File: config.mk
export PLATFORM = asap7
export DESIGN_NAME = if_stage_flat
export DESIGN_NICKNAME = d
export VERILOG_FILES = /design/src/rtl/if_stage_if.sv /design/src/rtl/if_stage.sv /design/src/flat_wrapper.sv
export SDC_FILE = /design/constraint.sdc
export NUM_CORES = 1
export LEC_CHECK = 0
export BUFFER_PORTS_ARGS = -buffer_cell BUFx2_ASAP7_75t_R
export CAP_MARGIN = 20
export CORE_ASPECT_RATIO = 0.5
export CORE_UTILIZATION = 55
export CORNER = TC
export DETAILED_ROUTE_END_ITERATION = 6
export GPL_ROUTABILITY_DRIVEN = 0
export PLACE_DENSITY = 0.95
export SLEW_MARGIN = 10
export SYNTH_ARGS = -nofsm -noshare
export SYNTH_HDL_FRONTEND = slang
export SYNTH_SLANG_ARGS = --single-unit
File: constraint.sdc
# times in ps, capacitances in fF
create_clock -name clk -period 590 [get_ports clk]
set_input_delay 88.5 -clock clk [delete_from_list [all_inputs] [get_ports clk]]
set_output_delay 88.5 -clock clk [all_outputs]
set_load 0.5 [all_outputs]
File: src/rtl/if_stage_if.sv
// Fetch-stage bundle: hazard/redirect controls in,
// IF/ID register, PC and stall debug status out.
interface if_stage_if #(
  parameter int CW = 4
);
  logic          PC_Write;
  logic          IF_ID_Write;
  logic          IF_Flush;
  logic [1:0]    PC_Src;
  logic [31:0]   Branch_Target;
  logic [31:0]   Jump_Target;
  logic [31:0]   Jr_Target;
  logic [31:0]   Inst_In;
  logic [31:0]   Inst_Addr;
  logic [31:0]   IF_ID_Inst;
  logic [31:0]   IF_ID_PC4;
  logic          IF_ID_Valid;
  logic [CW-1:0] Stall_Count;
  logic          Stall_Timeout;

  modport master (
    output PC_Write, IF_ID_Write, IF_Flush,
    output PC_Src, Branch_Target,
    output Jump_Target, Jr_Target, Inst_In,
    input  Inst_Addr, IF_ID_Inst, IF_ID_PC4,
    input  IF_ID_Valid, Stall_Count,
    input  Stall_Timeout
  );

  modport slave (
    input  PC_Write, IF_ID_Write, IF_Flush,
    input  PC_Src, Branch_Target,
    input  Jump_Target, Jr_Target, Inst_In,
    output Inst_Addr, IF_ID_Inst, IF_ID_PC4,
    output IF_ID_Valid, Stall_Count,
    output Stall_Timeout
  );
endinterface

File: src/rtl/if_stage.sv
// Instruction fetch: PC register, next-PC select,
// IF/ID pipeline register and stall-length watchdog.
module if_stage #(
  parameter logic [31:0] RESET_PC    = 32'h0000_0000,
  parameter int          CW          = 4,
  parameter int          STALL_LIMIT = 15
) (
  input  logic       clk,
  input  logic       rst_n,
  if_stage_if.slave  bus
);

  typedef struct packed {
    logic [31:0] inst;
    logic [31:0] pc4;
    logic        valid;
  } if_id_t;

  typedef enum logic {
    IDLE,
    STALLING
  } st_t;

  localparam logic [CW-1:0] LIM = STALL_LIMIT[CW-1:0];
  localparam logic [CW-1:0] SAT = '1;
  localparam logic [CW-1:0] ONE = {{(CW-1){1'b0}}, 1'b1};

  logic [31:0] pc;
  logic [31:0] pc4;
  logic [31:0] pc_nx;
  if_id_t      if_id;

  st_t           st, st_nx;
  logic [CW-1:0] cnt, cnt_nx;
  logic          tmo, tmo_nx;

  assign pc4 = pc + 32'd4;

  // Redirect targets are word-aligned by dropping the low two bits.
  always_comb begin
    pc_nx = pc4;
    unique case (bus.PC_Src)
      2'b00: pc_nx = pc4;
      2'b01: pc_nx = bus.Branch_Target & ~32'h3;
      2'b10: pc_nx = bus.Jump_Target & ~32'h3;
      2'b11: pc_nx = bus.Jr_Target & ~32'h3;
      default: pc_nx = pc4;
    endcase
  end

  always_ff @(posedge clk or negedge rst_n) begin
    if (!rst_n) begin
      pc <= RESET_PC;
    end else if (bus.PC_Write) begin
      pc <= pc_nx;
    end
  end

  always_ff @(posedge clk or negedge rst_n) begin
    if (!rst_n) begin
      if_id <= '0;
    end else if (bus.IF_ID_Write) begin
      if (bus.IF_Flush) begin
        if_id.inst  <= 32'h0;
        if_id.pc4   <= pc4;
        if_id.valid <= 1'b0;
      end else begin
        if_id.inst  <= bus.Inst_In;
        if_id.pc4   <= pc4;
        if_id.valid <= 1'b1;
      end
    end
  end

  always_ff @(posedge clk or negedge rst_n) begin
    if (!rst_n) begin
      st  <= IDLE;
      cnt <= '0;
      tmo <= 1'b0;
    end else begin
      st  <= st_nx;
      cnt <= cnt_nx;
      tmo <= tmo_nx;
    end
  end

  always_comb begin
    st_nx  = st;
    cnt_nx = cnt;
    unique case (st)
      IDLE: begin
        if (!bus.PC_Write) begin
          st_nx  = STALLING;
          cnt_nx = ONE;
        end
      end
      STALLING: begin
        if (bus.PC_Write) begin
          st_nx  = IDLE;
          cnt_nx = '0;
        end else if (cnt != SAT) begin
          cnt_nx = cnt + ONE;
        end
      end
      default: begin
        st_nx  = IDLE;
        cnt_nx = '0;
      end
    endcase
    tmo_nx = tmo | (!bus.PC_Write && cnt_nx == LIM);
  end

  assign bus.Inst_Addr     = pc;
  assign bus.IF_ID_Inst    = if_id.inst;
  assign bus.IF_ID_PC4     = if_id.pc4;
  assign bus.IF_ID_Valid   = if_id.valid;
  assign bus.Stall_Count   = cnt;
  assign bus.Stall_Timeout = tmo;

endmodule

File: src/flat_wrapper.sv
// flat-port wrapper written by rule: the top's interface ports become plain ports
module if_stage_flat 
#(
  parameter logic [31:0] RESET_PC    = 32'h0000_0000,
  parameter int          CW          = 4,
  parameter int          STALL_LIMIT = 15
)
  (clk, rst_n, bus_PC_Write, bus_IF_ID_Write, bus_IF_Flush, bus_PC_Src, bus_Branch_Target, bus_Jump_Target, bus_Jr_Target, bus_Inst_In, bus_Inst_Addr, bus_IF_ID_Inst, bus_IF_ID_PC4, bus_IF_ID_Valid, bus_Stall_Count, bus_Stall_Timeout);
  if_stage_if #(.CW(CW)) bus_i ();
  input  logic clk;
  input  logic rst_n;
  input wire logic [$bits(bus_i.PC_Write)-1:0] bus_PC_Write;
  input wire logic [$bits(bus_i.IF_ID_Write)-1:0] bus_IF_ID_Write;
  input wire logic [$bits(bus_i.IF_Flush)-1:0] bus_IF_Flush;
  input wire logic [$bits(bus_i.PC_Src)-1:0] bus_PC_Src;
  input wire logic [$bits(bus_i.Branch_Target)-1:0] bus_Branch_Target;
  input wire logic [$bits(bus_i.Jump_Target)-1:0] bus_Jump_Target;
  input wire logic [$bits(bus_i.Jr_Target)-1:0] bus_Jr_Target;
  input wire logic [$bits(bus_i.Inst_In)-1:0] bus_Inst_In;
  output wire logic [$bits(bus_i.Inst_Addr)-1:0] bus_Inst_Addr;
  output wire logic [$bits(bus_i.IF_ID_Inst)-1:0] bus_IF_ID_Inst;
  output wire logic [$bits(bus_i.IF_ID_PC4)-1:0] bus_IF_ID_PC4;
  output wire logic [$bits(bus_i.IF_ID_Valid)-1:0] bus_IF_ID_Valid;
  output wire logic [$bits(bus_i.Stall_Count)-1:0] bus_Stall_Count;
  output wire logic [$bits(bus_i.Stall_Timeout)-1:0] bus_Stall_Timeout;
  assign bus_i.PC_Write = bus_PC_Write;
  assign bus_i.IF_ID_Write = bus_IF_ID_Write;
  assign bus_i.IF_Flush = bus_IF_Flush;
  assign bus_i.PC_Src = bus_PC_Src;
  assign bus_i.Branch_Target = bus_Branch_Target;
  assign bus_i.Jump_Target = bus_Jump_Target;
  assign bus_i.Jr_Target = bus_Jr_Target;
  assign bus_i.Inst_In = bus_Inst_In;
  assign bus_Inst_Addr = bus_i.Inst_Addr;
  assign bus_IF_ID_Inst = bus_i.IF_ID_Inst;
  assign bus_IF_ID_PC4 = bus_i.IF_ID_PC4;
  assign bus_IF_ID_Valid = bus_i.IF_ID_Valid;
  assign bus_Stall_Count = bus_i.Stall_Count;
  assign bus_Stall_Timeout = bus_i.Stall_Timeout;
  if_stage #(.RESET_PC(RESET_PC), .CW(CW), .STALL_LIMIT(STALL_LIMIT)) u_core (.clk(clk), .rst_n(rst_n), .bus(bus_i));
endmodule
# After elaboration in Yosys (flattened, before gate mapping)
# Cells that the tools add are included.
# W data, S select, Z words.
word_totals:
  reg_bits: 103
  input_bits: 135
classes:
  add_sub_neg: 2
  eq_ne: 5
  mux: 7
  bitwise_logic: 2
  reduce_logical: 3
op_table:
  columns: ["operator", "count"]
  rows:
  - ["$pmux W32 S4", 1]
  - ["$mux W65", 1]
  - ["$add A32 B3 Y32 const B", 1]
  - ["$mux W4", 3]
  - ["$pmux W4 S2", 1]
  - ["$add A4 B1 Y4 const B", 1]
  - ["$eq A2 B2 Y1 const B", 2]
  - ["$eq A4 B4 Y1 const B", 1]
  - ["$ne A4 B4 Y1 const B", 1]
  - ["$eq A2 B1 Y1 const B", 1]
  - ["$logic_not A2 Y1", 1]
  - ["$logic_and A1 B1 Y1", 1]
  - ["$logic_not A1 Y1", 1]
  - ["$mux W1", 1]
  - ["$not A1 Y1", 1]
  - ["$or A1 B1 Y1", 1]

# Logic depth before layout (Yosys ltp)
# Gate-level depths: netlist of the first run.
depth:
  word_depth: 7
  mapped_depth: 7

# Least setup slack after synthesis of the first run
# No wires, ideal clock.
synth_path:
  kind: "register -> register"
  from: "register u_core.pc[3] (netlist: u_core.bus.Inst_Addr[3])"
  to: "register u_core.if_id (netlist bit u_core.bus.IF_ID_PC4[24])"
  setup_time_ps: 23.3
  t_arrival_ps: 283.4
  required_ps: 566.7
  setup_slack_ps: 283.3
  stages_incl_launch_ff: 7
  path_buffers: 1
  synth_period_minus_slack_ps: 306.7
  path_cell_list: "DFFASRHQNx1 OR5x1 BUFx3 OR3x1 OR3x1 AO21x1 AOI21x1"
synth_between:
  elab_chain_cells: 2
synth_lines:
  columns: ["element", "line_no", "text"]
  rows:
  - ["from (decl)", "if_stage.sv:28", "logic [31:0] pc;"]
  - ["from (signal assigned)", "if_stage.sv:55", "pc <= pc_nx;"]
  - ["$add A32 B3 Y32", "if_stage.sv:37", "assign pc4 = pc + 32'd4;"]
  - ["$mux W65", "if_stage.sv:63", "if (bus.IF_Flush) begin"]
  - ["to (decl)", "if_stage.sv:31", "if_id_t if_id;"]
# Every way passes these cells.
# A chain may end at the register's enable or synchronous reset.

# Final worst setup path of the first run
layout_path:
  from: "register u_core.pc[2] (netlist: u_core.bus.Inst_Addr[2])"
  to: "register u_core.pc[20] (netlist: u_core.bus.Inst_Addr[20])"
layout_between:
  elab_chain_cells: 2
layout_lines:
  columns: ["element", "line_no", "text"]
  rows:
  - ["$add A32 B3 Y32", "if_stage.sv:37", null]
  - ["$pmux W32 S4", "if_stage.sv:42", "unique case (bus.PC_Src)"]
# Every way passes these cells.

==> impl_metrics.tcl, run 1 <==
set metrics [dict create \
    synth_seq_cells 99 \
    clkTransAtPathRegs_ps 31 \
    detail_route.wirelength_um 2243 \
    status "complete, no violations" \
    leftover_overflow_at_the_end_of_global_routing 0 \
    worstSkewPairLatency_ps 68 \
    initial_core_util 0.5684 \
    max_clk_rate_mhz 2648 \
    final.setup.worst_slack_ps 212.3 \
    layout_worst_path_cycle_share 0.6401 \
    routed_wire_length_per_instance_um 2.186 \
    fp-row-count 32 \
    globalRoute.busiestLayer "M2" \
    final_max_slew_viol_count 0 \
    cts_tree "built" \
    setup_tns_ps 0 \
    groute.layer.m3.usage 0.2283 \
    multi_input_comb_area_um2 41.26 \
    arrival_time_at_the_worst_endpoint_ps 438 \
    count_of_buffers_inserted_at_the_top_level_ports 226 \
    final_nets 1093 \
    drt_pre_antenna_iters 4 \
    detail_routed_via_count_per_cell 7.391 \
    design.die.area_um2 215.5 \
    grt_start_max_net_pins 57 \
    cts.path.max_buffers 2 \
    reg2reg_setup_slack_ps 212 \
    synth_sequential_area_ratio 0.4314 \
    most_used_cells_in_the_layout_excluding_fill_and_tap_cells "226 x BUFx2_ASAP7_75t_R, 111 x AO21x1_ASAP7_75t_R, 104 x INVx1_ASAP7_75t_R" \
    die_height_um 10.89 \
    fin_worst_skew_ps 6.316 \
    post-route-drc-count 0 \
    boundaryPins 237 \
    synthCells 663 \
    layout-drive-gt1-share 0.3732 \
    detailedRoute.firstIterationViolations 276 \
    ir_worst_vdd_v 0.001314 \
    fp.dieW_um 19.79 \
    use_m2 0.2930 \
    slowest_delay_ps 87 \
    power.density_nw_per_um2 4319 \
    post_cts_setup_buffer_count 0 \
    crit_type "register to register" \
    regArea_um2 37.53 \
    report.power.total_w 0.0004692 \
    timing.critical_path.cells "OR5x1 -> OR3x1 -> OR4x1 -> AO221x1 -> OA211x2" \
    critPathLaunchType "register" \
    critical_path_capture_point_type "register" \
    place.detailed.hpwl_um 1728 \
    area_growth_pct 24.87 \
    worst_setup_timing_slack_at_the_placement_stage_ps 186.4 \
    slew_headroom 0.2691 \
    cts_root_buffer "BUFx4_ASAP7_75t_R" \
    power.static_leakage_nw 71.32 \
    global_route_wire_length_before_repair_um 3476 \
    setup_violations 0 \
    core-area_um2 153.0 \
    worstMarginPinSlew_ps 233.9 \
    cts_htree_levels 3 \
    synthesis.yosys.warnings 1 \
    layout.cells.most_common "BUFx2_ASAP7_75t_R" \
    mappedNetlistArea_um2 86.98 \
    cp_data_required_time_ps 651 \
    cp_slowest_cell "OR5x1_ASAP7_75t_R" \
    grt_use_total 0.1254 \
    postCtsResizedCells 0 \
    worst_hold_path_type "primary input to asynchronous set/reset pin" \
    nFillCells 774 \
    antenna_violating_nets_post_route 0 \
    hold_viol_final 0 \
    routed-via-count 7583 \
    cts_made_buffers 9 \
    critical_path.n_buffers_inverters 0 \
    cts-hold-fix-buffers 0 \
    drv.max_cap_violation_count 0 \
    synth_cell_types 32 \
    grt_pass1_vias 6729 \
    post-route-min-period_ps 377.7 \
    insertedDiodeCount 0 \
    crit_fanout 12 \
    cts_sinks 99 \
    grtUsagem4 0.06614 \
    worst_path_dominant_cell_family "simple AND/OR/NAND/NOR gates" \
    avgSynthCellArea_um2 0.1312 \
    grt_setup_unrepaired "no" \
]
registers in the layout (all words and copies together), names as in the netlist:
| signal | flops |
|---|---|
| u_core.bus.IF_ID_Inst | 32 |
| u_core.bus.IF_ID_PC4 | 30 |
| u_core.bus.Inst_Addr | 30 |
| u_core.bus.Stall_Count | 4 |
| u_core.bus.IF_ID_Valid | 1 |
| u_core.bus.Stall_Timeout | 1 |
| u_core.st | 1 |
cell usage after synthesis (all sizes together):
library cell / n / share of area
NAND2: 11 / 0.011
NOR2: 23 / 0.023
OA211: 11 / 0.015
AND5: 2 / 0.0027
AO221: 16 / 0.027
TIEHI: 1 / 0.00050
AO22: 13 / 0.020
AO222: 1 / 0.0020
OA21: 36 / 0.042
OA22: 4 / 0.0067
AND4: 4 / 0.0047
AOI21: 8 / 0.011
TIELO: 1 / 0.00050
AND3: 41 / 0.041
AO21: 111 / 0.11
AOI211: 2 / 0.0040
BUF: 47 / 0.040
INV: 105 / 0.053
AOI221: 1 / 0.0023
OR5: 3 / 0.0040
NOR3: 4 / 0.0074
OR3: 20 / 0.020
AOI22: 6 / 0.010
OAI22: 2 / 0.0034
OR2: 10 / 0.010
OAI21: 10 / 0.013
XNOR2: 9 / 0.017
AND2: 42 / 0.042
DFFASRHQN: 99 / 0.43
OR4: 20 / 0.023
cell families (layout without fill, tap and decap cells):
group	after synthesis	after routing	synth area share
flip-flops	99	99	0.4314
buffers and inverters	152	350	0.09319
other	2	103	0.001006
AO/OA/AOI/OAI	221	221	0.2677
XOR/XNOR	9	9	0.01659
AND/OR/NAND/NOR	180	180	0.1901
metal layers:
| metal | share of wire | wire length (um) | vias to the layer above |
|---|---|---|---|
| M1 | - | - | 2748 |
| M2 | 0.31 | 704 | 3878 |
| M3 | 0.45 | 999 | 837 |
| M4 | 0.20 | 457 | 120 |
| M5 | 0.037 | 82 | 0 |
| M6 | 0 | 0 | 0 |
| M7 | 0 | 0 | - |
metrics by stage:
step	instance area (um^2)	hold WS, ps	util	instances
final	108.6	38.41	0.7098	1026
after global routing	108.6	39.68	0.7098	1026
after CTS	108.6	41.10	0.7098	1026
after detailed placement	106.6	56.99	0.6966	1011
after global placement	106.6	56.02	0.6966	1011
after floorplan	91.40	53.70	-	764
where the power goes:
| group | internal, W | switching [W] | total [W] |
|---|---|---|---|
| clock | 0.0000407 | 0.0000691 | 0.000110 |
| sequential | 0.000183 | 0.0000233 | 0.000206 |
| combinational | 0.0000813 | 0.0000717 | 0.000153 |
| total | 0.000305 | 0.000164 | 0.000469 |
final timing paths:
check,depth (start not counted),endpoint,start
max,5,u_core.bus.Inst_Addr[20]$_DFFE_PN0P_,u_core.bus.Inst_Addr[2]$_DFFE_PN0P_
min,1,u_core.bus.Stall_Count[1]$_DFF_PN0_,rst_n
max reg2reg,5,u_core.bus.Inst_Addr[20]$_DFFE_PN0P_,u_core.bus.Inst_Addr[2]$_DFFE_PN0P_
min reg2reg,1,u_core.bus.Stall_Timeout$_DFF_PN0_,u_core.bus.Stall_Timeout$_DFF_PN0_
max in group asynchronous,2,u_core.bus.IF_ID_Inst[23]$_DFFE_PN0P_,rst_n
min in group clk,3,u_core.bus.IF_ID_Valid$_DFFE_PN0P_,bus_IF_Flush
cell type report:
class | count | area share
Tap cell | 64 | 0.01718
Multi-Input combinational cell | 410 | 0.3799
Timing Repair Buffer | 230 | 0.1550
Clock buffer | 11 | 0.01101
Inverter | 105 | 0.04242
Clock inverter | 4 | 0.007517
Sequential cell | 99 | 0.3455
Tie cell | 103 | 0.04148
Power figures use the tool's default switching activity.
==> run 2: changes to the inputs <==
Settings changed: CORE_UTILIZATION 55 to 47, PLACE_DENSITY 0.95 to 0.88.
Clock period 590 ps to 340 ps, I/O delays scaled along.
==> impl_metrics.tcl, run 2 (same netlist as run 1, synthesis figures left out) <==
set metrics [dict create \
    reg2reg_setup_slack_ps 16 \
    grt_pass1_vias 6864 \
    layout_worst_path_cycle_share 0.9529 \
    crit_fanout 7 \
    boundaryPins 237 \
    critical_path_capture_point_type "register" \
    postCtsResizedCells 0 \
    fp-row-count 35 \
    worst_setup_timing_slack_at_the_placement_stage_ps 25.00 \
    final.setup.worst_slack_ps 16.00 \
    cp_data_required_time_ps 402 \
    grt_setup_unrepaired "no" \
    max_clk_rate_mhz 3086 \
    regArea_um2 37.53 \
    cts_root_buffer "BUFx4_ASAP7_75t_R" \
    worst_hold_path_type "primary input to register" \
    arrival_time_at_the_worst_endpoint_ps 386 \
    clkTransAtPathRegs_ps 29 \
    detailedRoute.firstIterationViolations 239 \
    setup_violations 0 \
    area_growth_pct 26.85 \
    slew_headroom 0.5562 \
    core-area_um2 181.2 \
    status "complete, no violations" \
    cts_sinks 99 \
    initial_core_util 0.4802 \
    setup_tns_ps 0 \
    die_height_um 11.62 \
    critPathLaunchType "register" \
    global_route_wire_length_before_repair_um 3581 \
    routed_wire_length_per_instance_um 2.184 \
    layout.cells.most_common "BUFx2_ASAP7_75t_R" \
    ir_worst_vdd_v 0.002815 \
    nFillCells 922 \
    multi_input_comb_area_um2 41.26 \
    design.die.area_um2 246.8 \
    drt_pre_antenna_iters 4 \
    drv.max_cap_violation_count 0 \
    power.density_nw_per_um2 7631 \
    insertedDiodeCount 0 \
    grt_start_max_net_pins 75 \
    grt_use_total 0.1118 \
    detail_route.wirelength_um 2289 \
    worstSkewPairLatency_ps 66 \
    antenna_violating_nets_post_route 0 \
    cts.path.max_buffers 2 \
    layout-drive-gt1-share 0.3834 \
    place.detailed.hpwl_um 1809 \
    post-route-drc-count 0 \
    hold_viol_final 0 \
    fp.dieW_um 21.24 \
    largest_register_ffs 32 \
    leftover_overflow_at_the_end_of_global_routing 0 \
    routed-via-count 7598 \
    cts_htree_levels 3 \
    worstMarginPinSlew_ps 142.0 \
    most_used_cells_in_the_layout_excluding_fill_and_tap_cells "226 x BUFx2_ASAP7_75t_R, 111 x AO21x1_ASAP7_75t_R, 104 x INVx1_ASAP7_75t_R" \
    count_of_buffers_inserted_at_the_top_level_ports 226 \
    detail_routed_via_count_per_cell 7.250 \
    cts_tree "built" \
    post_cts_setup_buffer_count 0 \
    post-route-min-period_ps 324.0 \
    crit_type "register to register" \
    power.static_leakage_nw 74.25 \
    final_nets 1109 \
    final_max_slew_viol_count 0 \
    cts_made_buffers 9 \
    cts-hold-fix-buffers 0 \
    fin_worst_skew_ps 4.882 \
]
==> run 2: changes by cell type in the layout (fill, tap and decap cells not counted), sizes merged <==
cell,before,now
CKINVDC,2,0
BUF,241,259
==> run 2: area by class of cell <==
cell class              count  share of cell area
clock inverters             2            0.001586
flip-flops and latches     99              0.3401
well taps                  70             0.01850
repair buffers            246              0.1678
tie cells                 103             0.04083
multi-input cells         410              0.3739
clock buffers              13             0.01546
inverters                 105             0.04175
==> run 2: per-layer routing <==
metal,vias up,routed length (um),GRT usage,share of wire
M6,0,0,0,0
M3,734,1012,0.2062,0.44
M4,136,372,0.05030,0.16
M7,-,0,0,0
M1,2780,-,-,-
M5,0,103,0.02868,0.045
M2,3948,801,0.2653,0.35
==> run 2: worst paths after layout <==
path / from / endpoint / cells past startpoint
worst min register to register: u_core.bus.Stall_Timeout$_DFF_PN0_ / u_core.bus.Stall_Timeout$_DFF_PN0_ / 1
worst max register to register: u_core.bus.Inst_Addr[4]$_DFFE_PN0P_ / u_core.bus.Inst_Addr[20]$_DFFE_PN0P_ / 5
worst max-delay path: u_core.bus.Inst_Addr[4]$_DFFE_PN0P_ / u_core.bus.Inst_Addr[20]$_DFFE_PN0P_ / 5
max in group asynchronous: rst_n / u_core.bus.Inst_Addr[21]$_DFFE_PN0P_ / 3
min in group asynchronous: rst_n / u_core.bus.IF_ID_Inst[28]$_DFFE_PN0P_ / 2
worst min-delay path: bus_Jump_Target[3] / u_core.bus.Inst_Addr[3]$_DFFE_PN0P_ / 3
==> run 2: report_power, final <==
group,switching (W),internal (W),total [W],leakage [nW]
combinational,0.000130,0.000147,0.000277,55.1
sequential,0.0000348,0.000318,0.000352,16.7
clock,0.000115,0.0000974,0.000212,2.44
total,0.000280,0.000562,0.000842,74.2
==> run 2: through the flow <==
stage / instance area, um^2 / power [W] / hold slack [ps] / util / std cells
after floorplan: 91.40 / 0.0005291 / 29.84 / - / 764
after global placement: 108.4 / 0.0006320 / 55.95 / 0.5983 / 1032
after detailed placement: 108.4 / 0.0006366 / 56.57 / 0.5983 / 1032
after CTS: 110.3 / 0.0008438 / 0.4535 / 0.6087 / 1047
after global routing: 110.3 / 0.0008706 / 3.072 / 0.6091 / 1048
final: 110.3 / 0.0008420 / 4.549 / 0.6091 / 1048
==> run 2: worst max-delay path: stages, from the launching register on <==
cell                     delay [ps]
DFFASRHQNx1_ASAP7_75t_R          68
OR5x1_ASAP7_75t_R                74
OR3x1_ASAP7_75t_R                57
OR4x1_ASAP7_75t_R                50
AO221x1_ASAP7_75t_R              33
OA211x2_ASAP7_75t_R              35
==> run 3: changes to the inputs <==
Settings changed: CORE_UTILIZATION 47 to 55, PLACE_DENSITY 0.88 to 0.95.
Clock period 340 ps to 405 ps, I/O delays scaled along.
==> impl_metrics.tcl, run 3 (same netlist as run 1, synthesis figures left out) <==
set metrics [dict create \
    core-area_um2 153.0 \
    crit_type "register to register" \
    detail_routed_via_count_per_cell 7.266 \
    cts_made_buffers 9 \
    largest_register_ffs 32 \
    regArea_um2 37.53 \
    layout-drive-gt1-share 0.3790 \
    cts_tree "built" \
    finish.instance_area_um2 109.2 \
    initial_core_util 0.5684 \
    timing.critical_path.cells "OR5x1 -> OR3x1 -> OR4x1 -> AO221x1 -> OA211x2" \
    worstSkewPairLatency_ps 66 \
    fp.dieW_um 19.79 \
    reg2reg_from "u_core.bus.Inst_Addr[3]$_DFFE_PN0P_" \
    arrival_time_at_the_worst_endpoint_ps 414 \
    status "complete, no violations" \
    cts_htree_levels 3 \
    leftover_overflow_at_the_end_of_global_routing 0 \
    max_clk_rate_mhz 2833 \
    slowest_delay_ps 84 \
    grt_start_max_net_pins 75 \
    grt_setup_unrepaired "no" \
    power.static_leakage_nw 72.70 \
    fin_worst_skew_ps 4.733 \
    detail_route.wirelength_um 2262 \
    final_max_slew_viol_count 0 \
    hold_viol_final 0 \
    most_used_cells_in_the_layout_excluding_fill_and_tap_cells "227 x BUFx2_ASAP7_75t_R, 111 x AO21x1_ASAP7_75t_R, 104 x INVx1_ASAP7_75t_R" \
    post_cts_setup_buffer_count 0 \
    setup_tns_ps 0 \
    place.detailed.hpwl_um 1776 \
    dp_area_um2 107.4 \
    cts_root_buffer "BUFx4_ASAP7_75t_R" \
    crit_fanout 8 \
    slew_headroom 0.3257 \
    insertedDiodeCount 0 \
    post-route-min-period_ps 353.0 \
    count_of_buffers_inserted_at_the_top_level_ports 226 \
    design.die.area_um2 215.5 \
    routed_wire_length_per_instance_um 2.186 \
    routed-via-count 7520 \
    detailedRoute.firstIterationViolations 168 \
    layout_worst_path_cycle_share 0.8716 \
    ir_worst_vdd_v 0.001910 \
    power.density_nw_per_um2 6367 \
    nFillCells 742 \
    reg2reg_setup_slack_ps 52 \
    critical_path.n_buffers_inverters 0 \
    grt_pass1_vias 6793 \
    cp_slowest_cell "DFFASRHQNx1_ASAP7_75t_R" \
    cts.path.max_buffers 2 \
    die_height_um 10.89 \
    grt_use_total 0.1254 \
    boundaryPins 237 \
    drv.max_cap_violation_count 0 \
    global_route_wire_length_before_repair_um 3498 \
    final_nets 1101 \
    layout.cells.most_common "BUFx2_ASAP7_75t_R" \
    post-route-drc-count 0 \
    antenna_violating_nets_post_route 0 \
    cp_data_required_time_ps 466 \
    drt_pre_antenna_iters 4 \
    critPathLaunchType "register" \
    critical_path_capture_point_type "register" \
    worst_path_dominant_cell_family "simple AND/OR/NAND/NOR gates" \
    timing.rr.end "u_core.bus.Inst_Addr[20]$_DFFE_PN0P_" \
    clkTransAtPathRegs_ps 29 \
    postCtsResizedCells 0 \
    setup_violations 0 \
    area_growth_pct 25.53 \
    worstMarginPinSlew_ps 215.8 \
    cts_sinks 99 \
    cts-hold-fix-buffers 0 \
    multi_input_comb_area_um2 41.26 \
    fp-row-count 32 \
    worst_hold_path_type "primary input to asynchronous set/reset pin" \
    rr_worst_depth 5 \
]
[run 3: per-stage QoR]
step	cells	hold WS, ps	power (W)	setup WS [ps]	util
after floorplan	764	39.59	0.0004442	98.35	-
after global placement	1019	55.97	0.0005253	68.79	0.7016
after detailed placement	1019	56.33	0.0005302	63.66	0.7016
after CTS	1035	11.71	0.0006949	57.44	0.7135
after global routing	1035	11.59	0.0007174	51.38	0.7135
final	1035	12.09	0.0006952	52.01	0.7135
[run 3: worst max-delay path by stage]
stage	startpoint	to	slack (ps)	cells past startpoint
finish	u_core.bus.Inst_Addr[3]$_DFFE_PN0P_	u_core.bus.Inst_Addr[20]$_DFFE_PN0P_	52	5
global route	u_core.bus.Inst_Addr[3]$_DFFE_PN0P_	u_core.bus.Inst_Addr[20]$_DFFE_PN0P_	51	5
CTS	u_core.bus.Inst_Addr[3]$_DFFE_PN0P_	u_core.bus.Inst_Addr[20]$_DFFE_PN0P_	57	5
detailed placement	u_core.bus.Inst_Addr[3]$_DFFE_PN0P_	u_core.bus.Inst_Addr[20]$_DFFE_PN0P_	64	5
global placement	u_core.bus.Inst_Addr[3]$_DFFE_PN0P_	u_core.bus.Inst_Addr[20]$_DFFE_PN0P_	69	5
floorplan	u_core.bus.Inst_Addr[3]$_DFFE_PN0P_	u_core.bus.IF_ID_PC4[24]$_DFFE_PN0P_	98	6
[run 3: metal layers]
metal  routed length (um)  vias to the layer above  track usage
M1                      -                     2765            -
M2                    719                     3897       0.2874
M3                   1016                      738       0.2299
M4                    439                      120      0.07126
M5                     86                        0      0.03217
M6                      0                        0            0
M7                      0                        -            0
[run 3: worst register-to-register path: stages, from the launching register on]
cell and delay, ps:
DFFASRHQNx1_ASAP7_75t_R 84, OR5x1_ASAP7_75t_R 75, OR3x1_ASAP7_75t_R 67, OR4x1_ASAP7_75t_R 54, AO221x1_ASAP7_75t_R 33, OA211x2_ASAP7_75t_R 35
[run 3: power by group]
part           internal [W]  switching (W)
combinational      0.000120       0.000105
clock             0.0000749      0.0000955
sequential         0.000267      0.0000334
total              0.000461       0.000234
[run 3: area by class of cell]
cell class	count	area share
Sequential cell	99	0.3437
Multi-Input combinational cell	410	0.3779
Tie cell	103	0.04126
Inverter	105	0.04220
Clock inverter	2	0.001869
Timing Repair Buffer	238	0.1612
Tap cell	64	0.01709
Clock buffer	14	0.01482
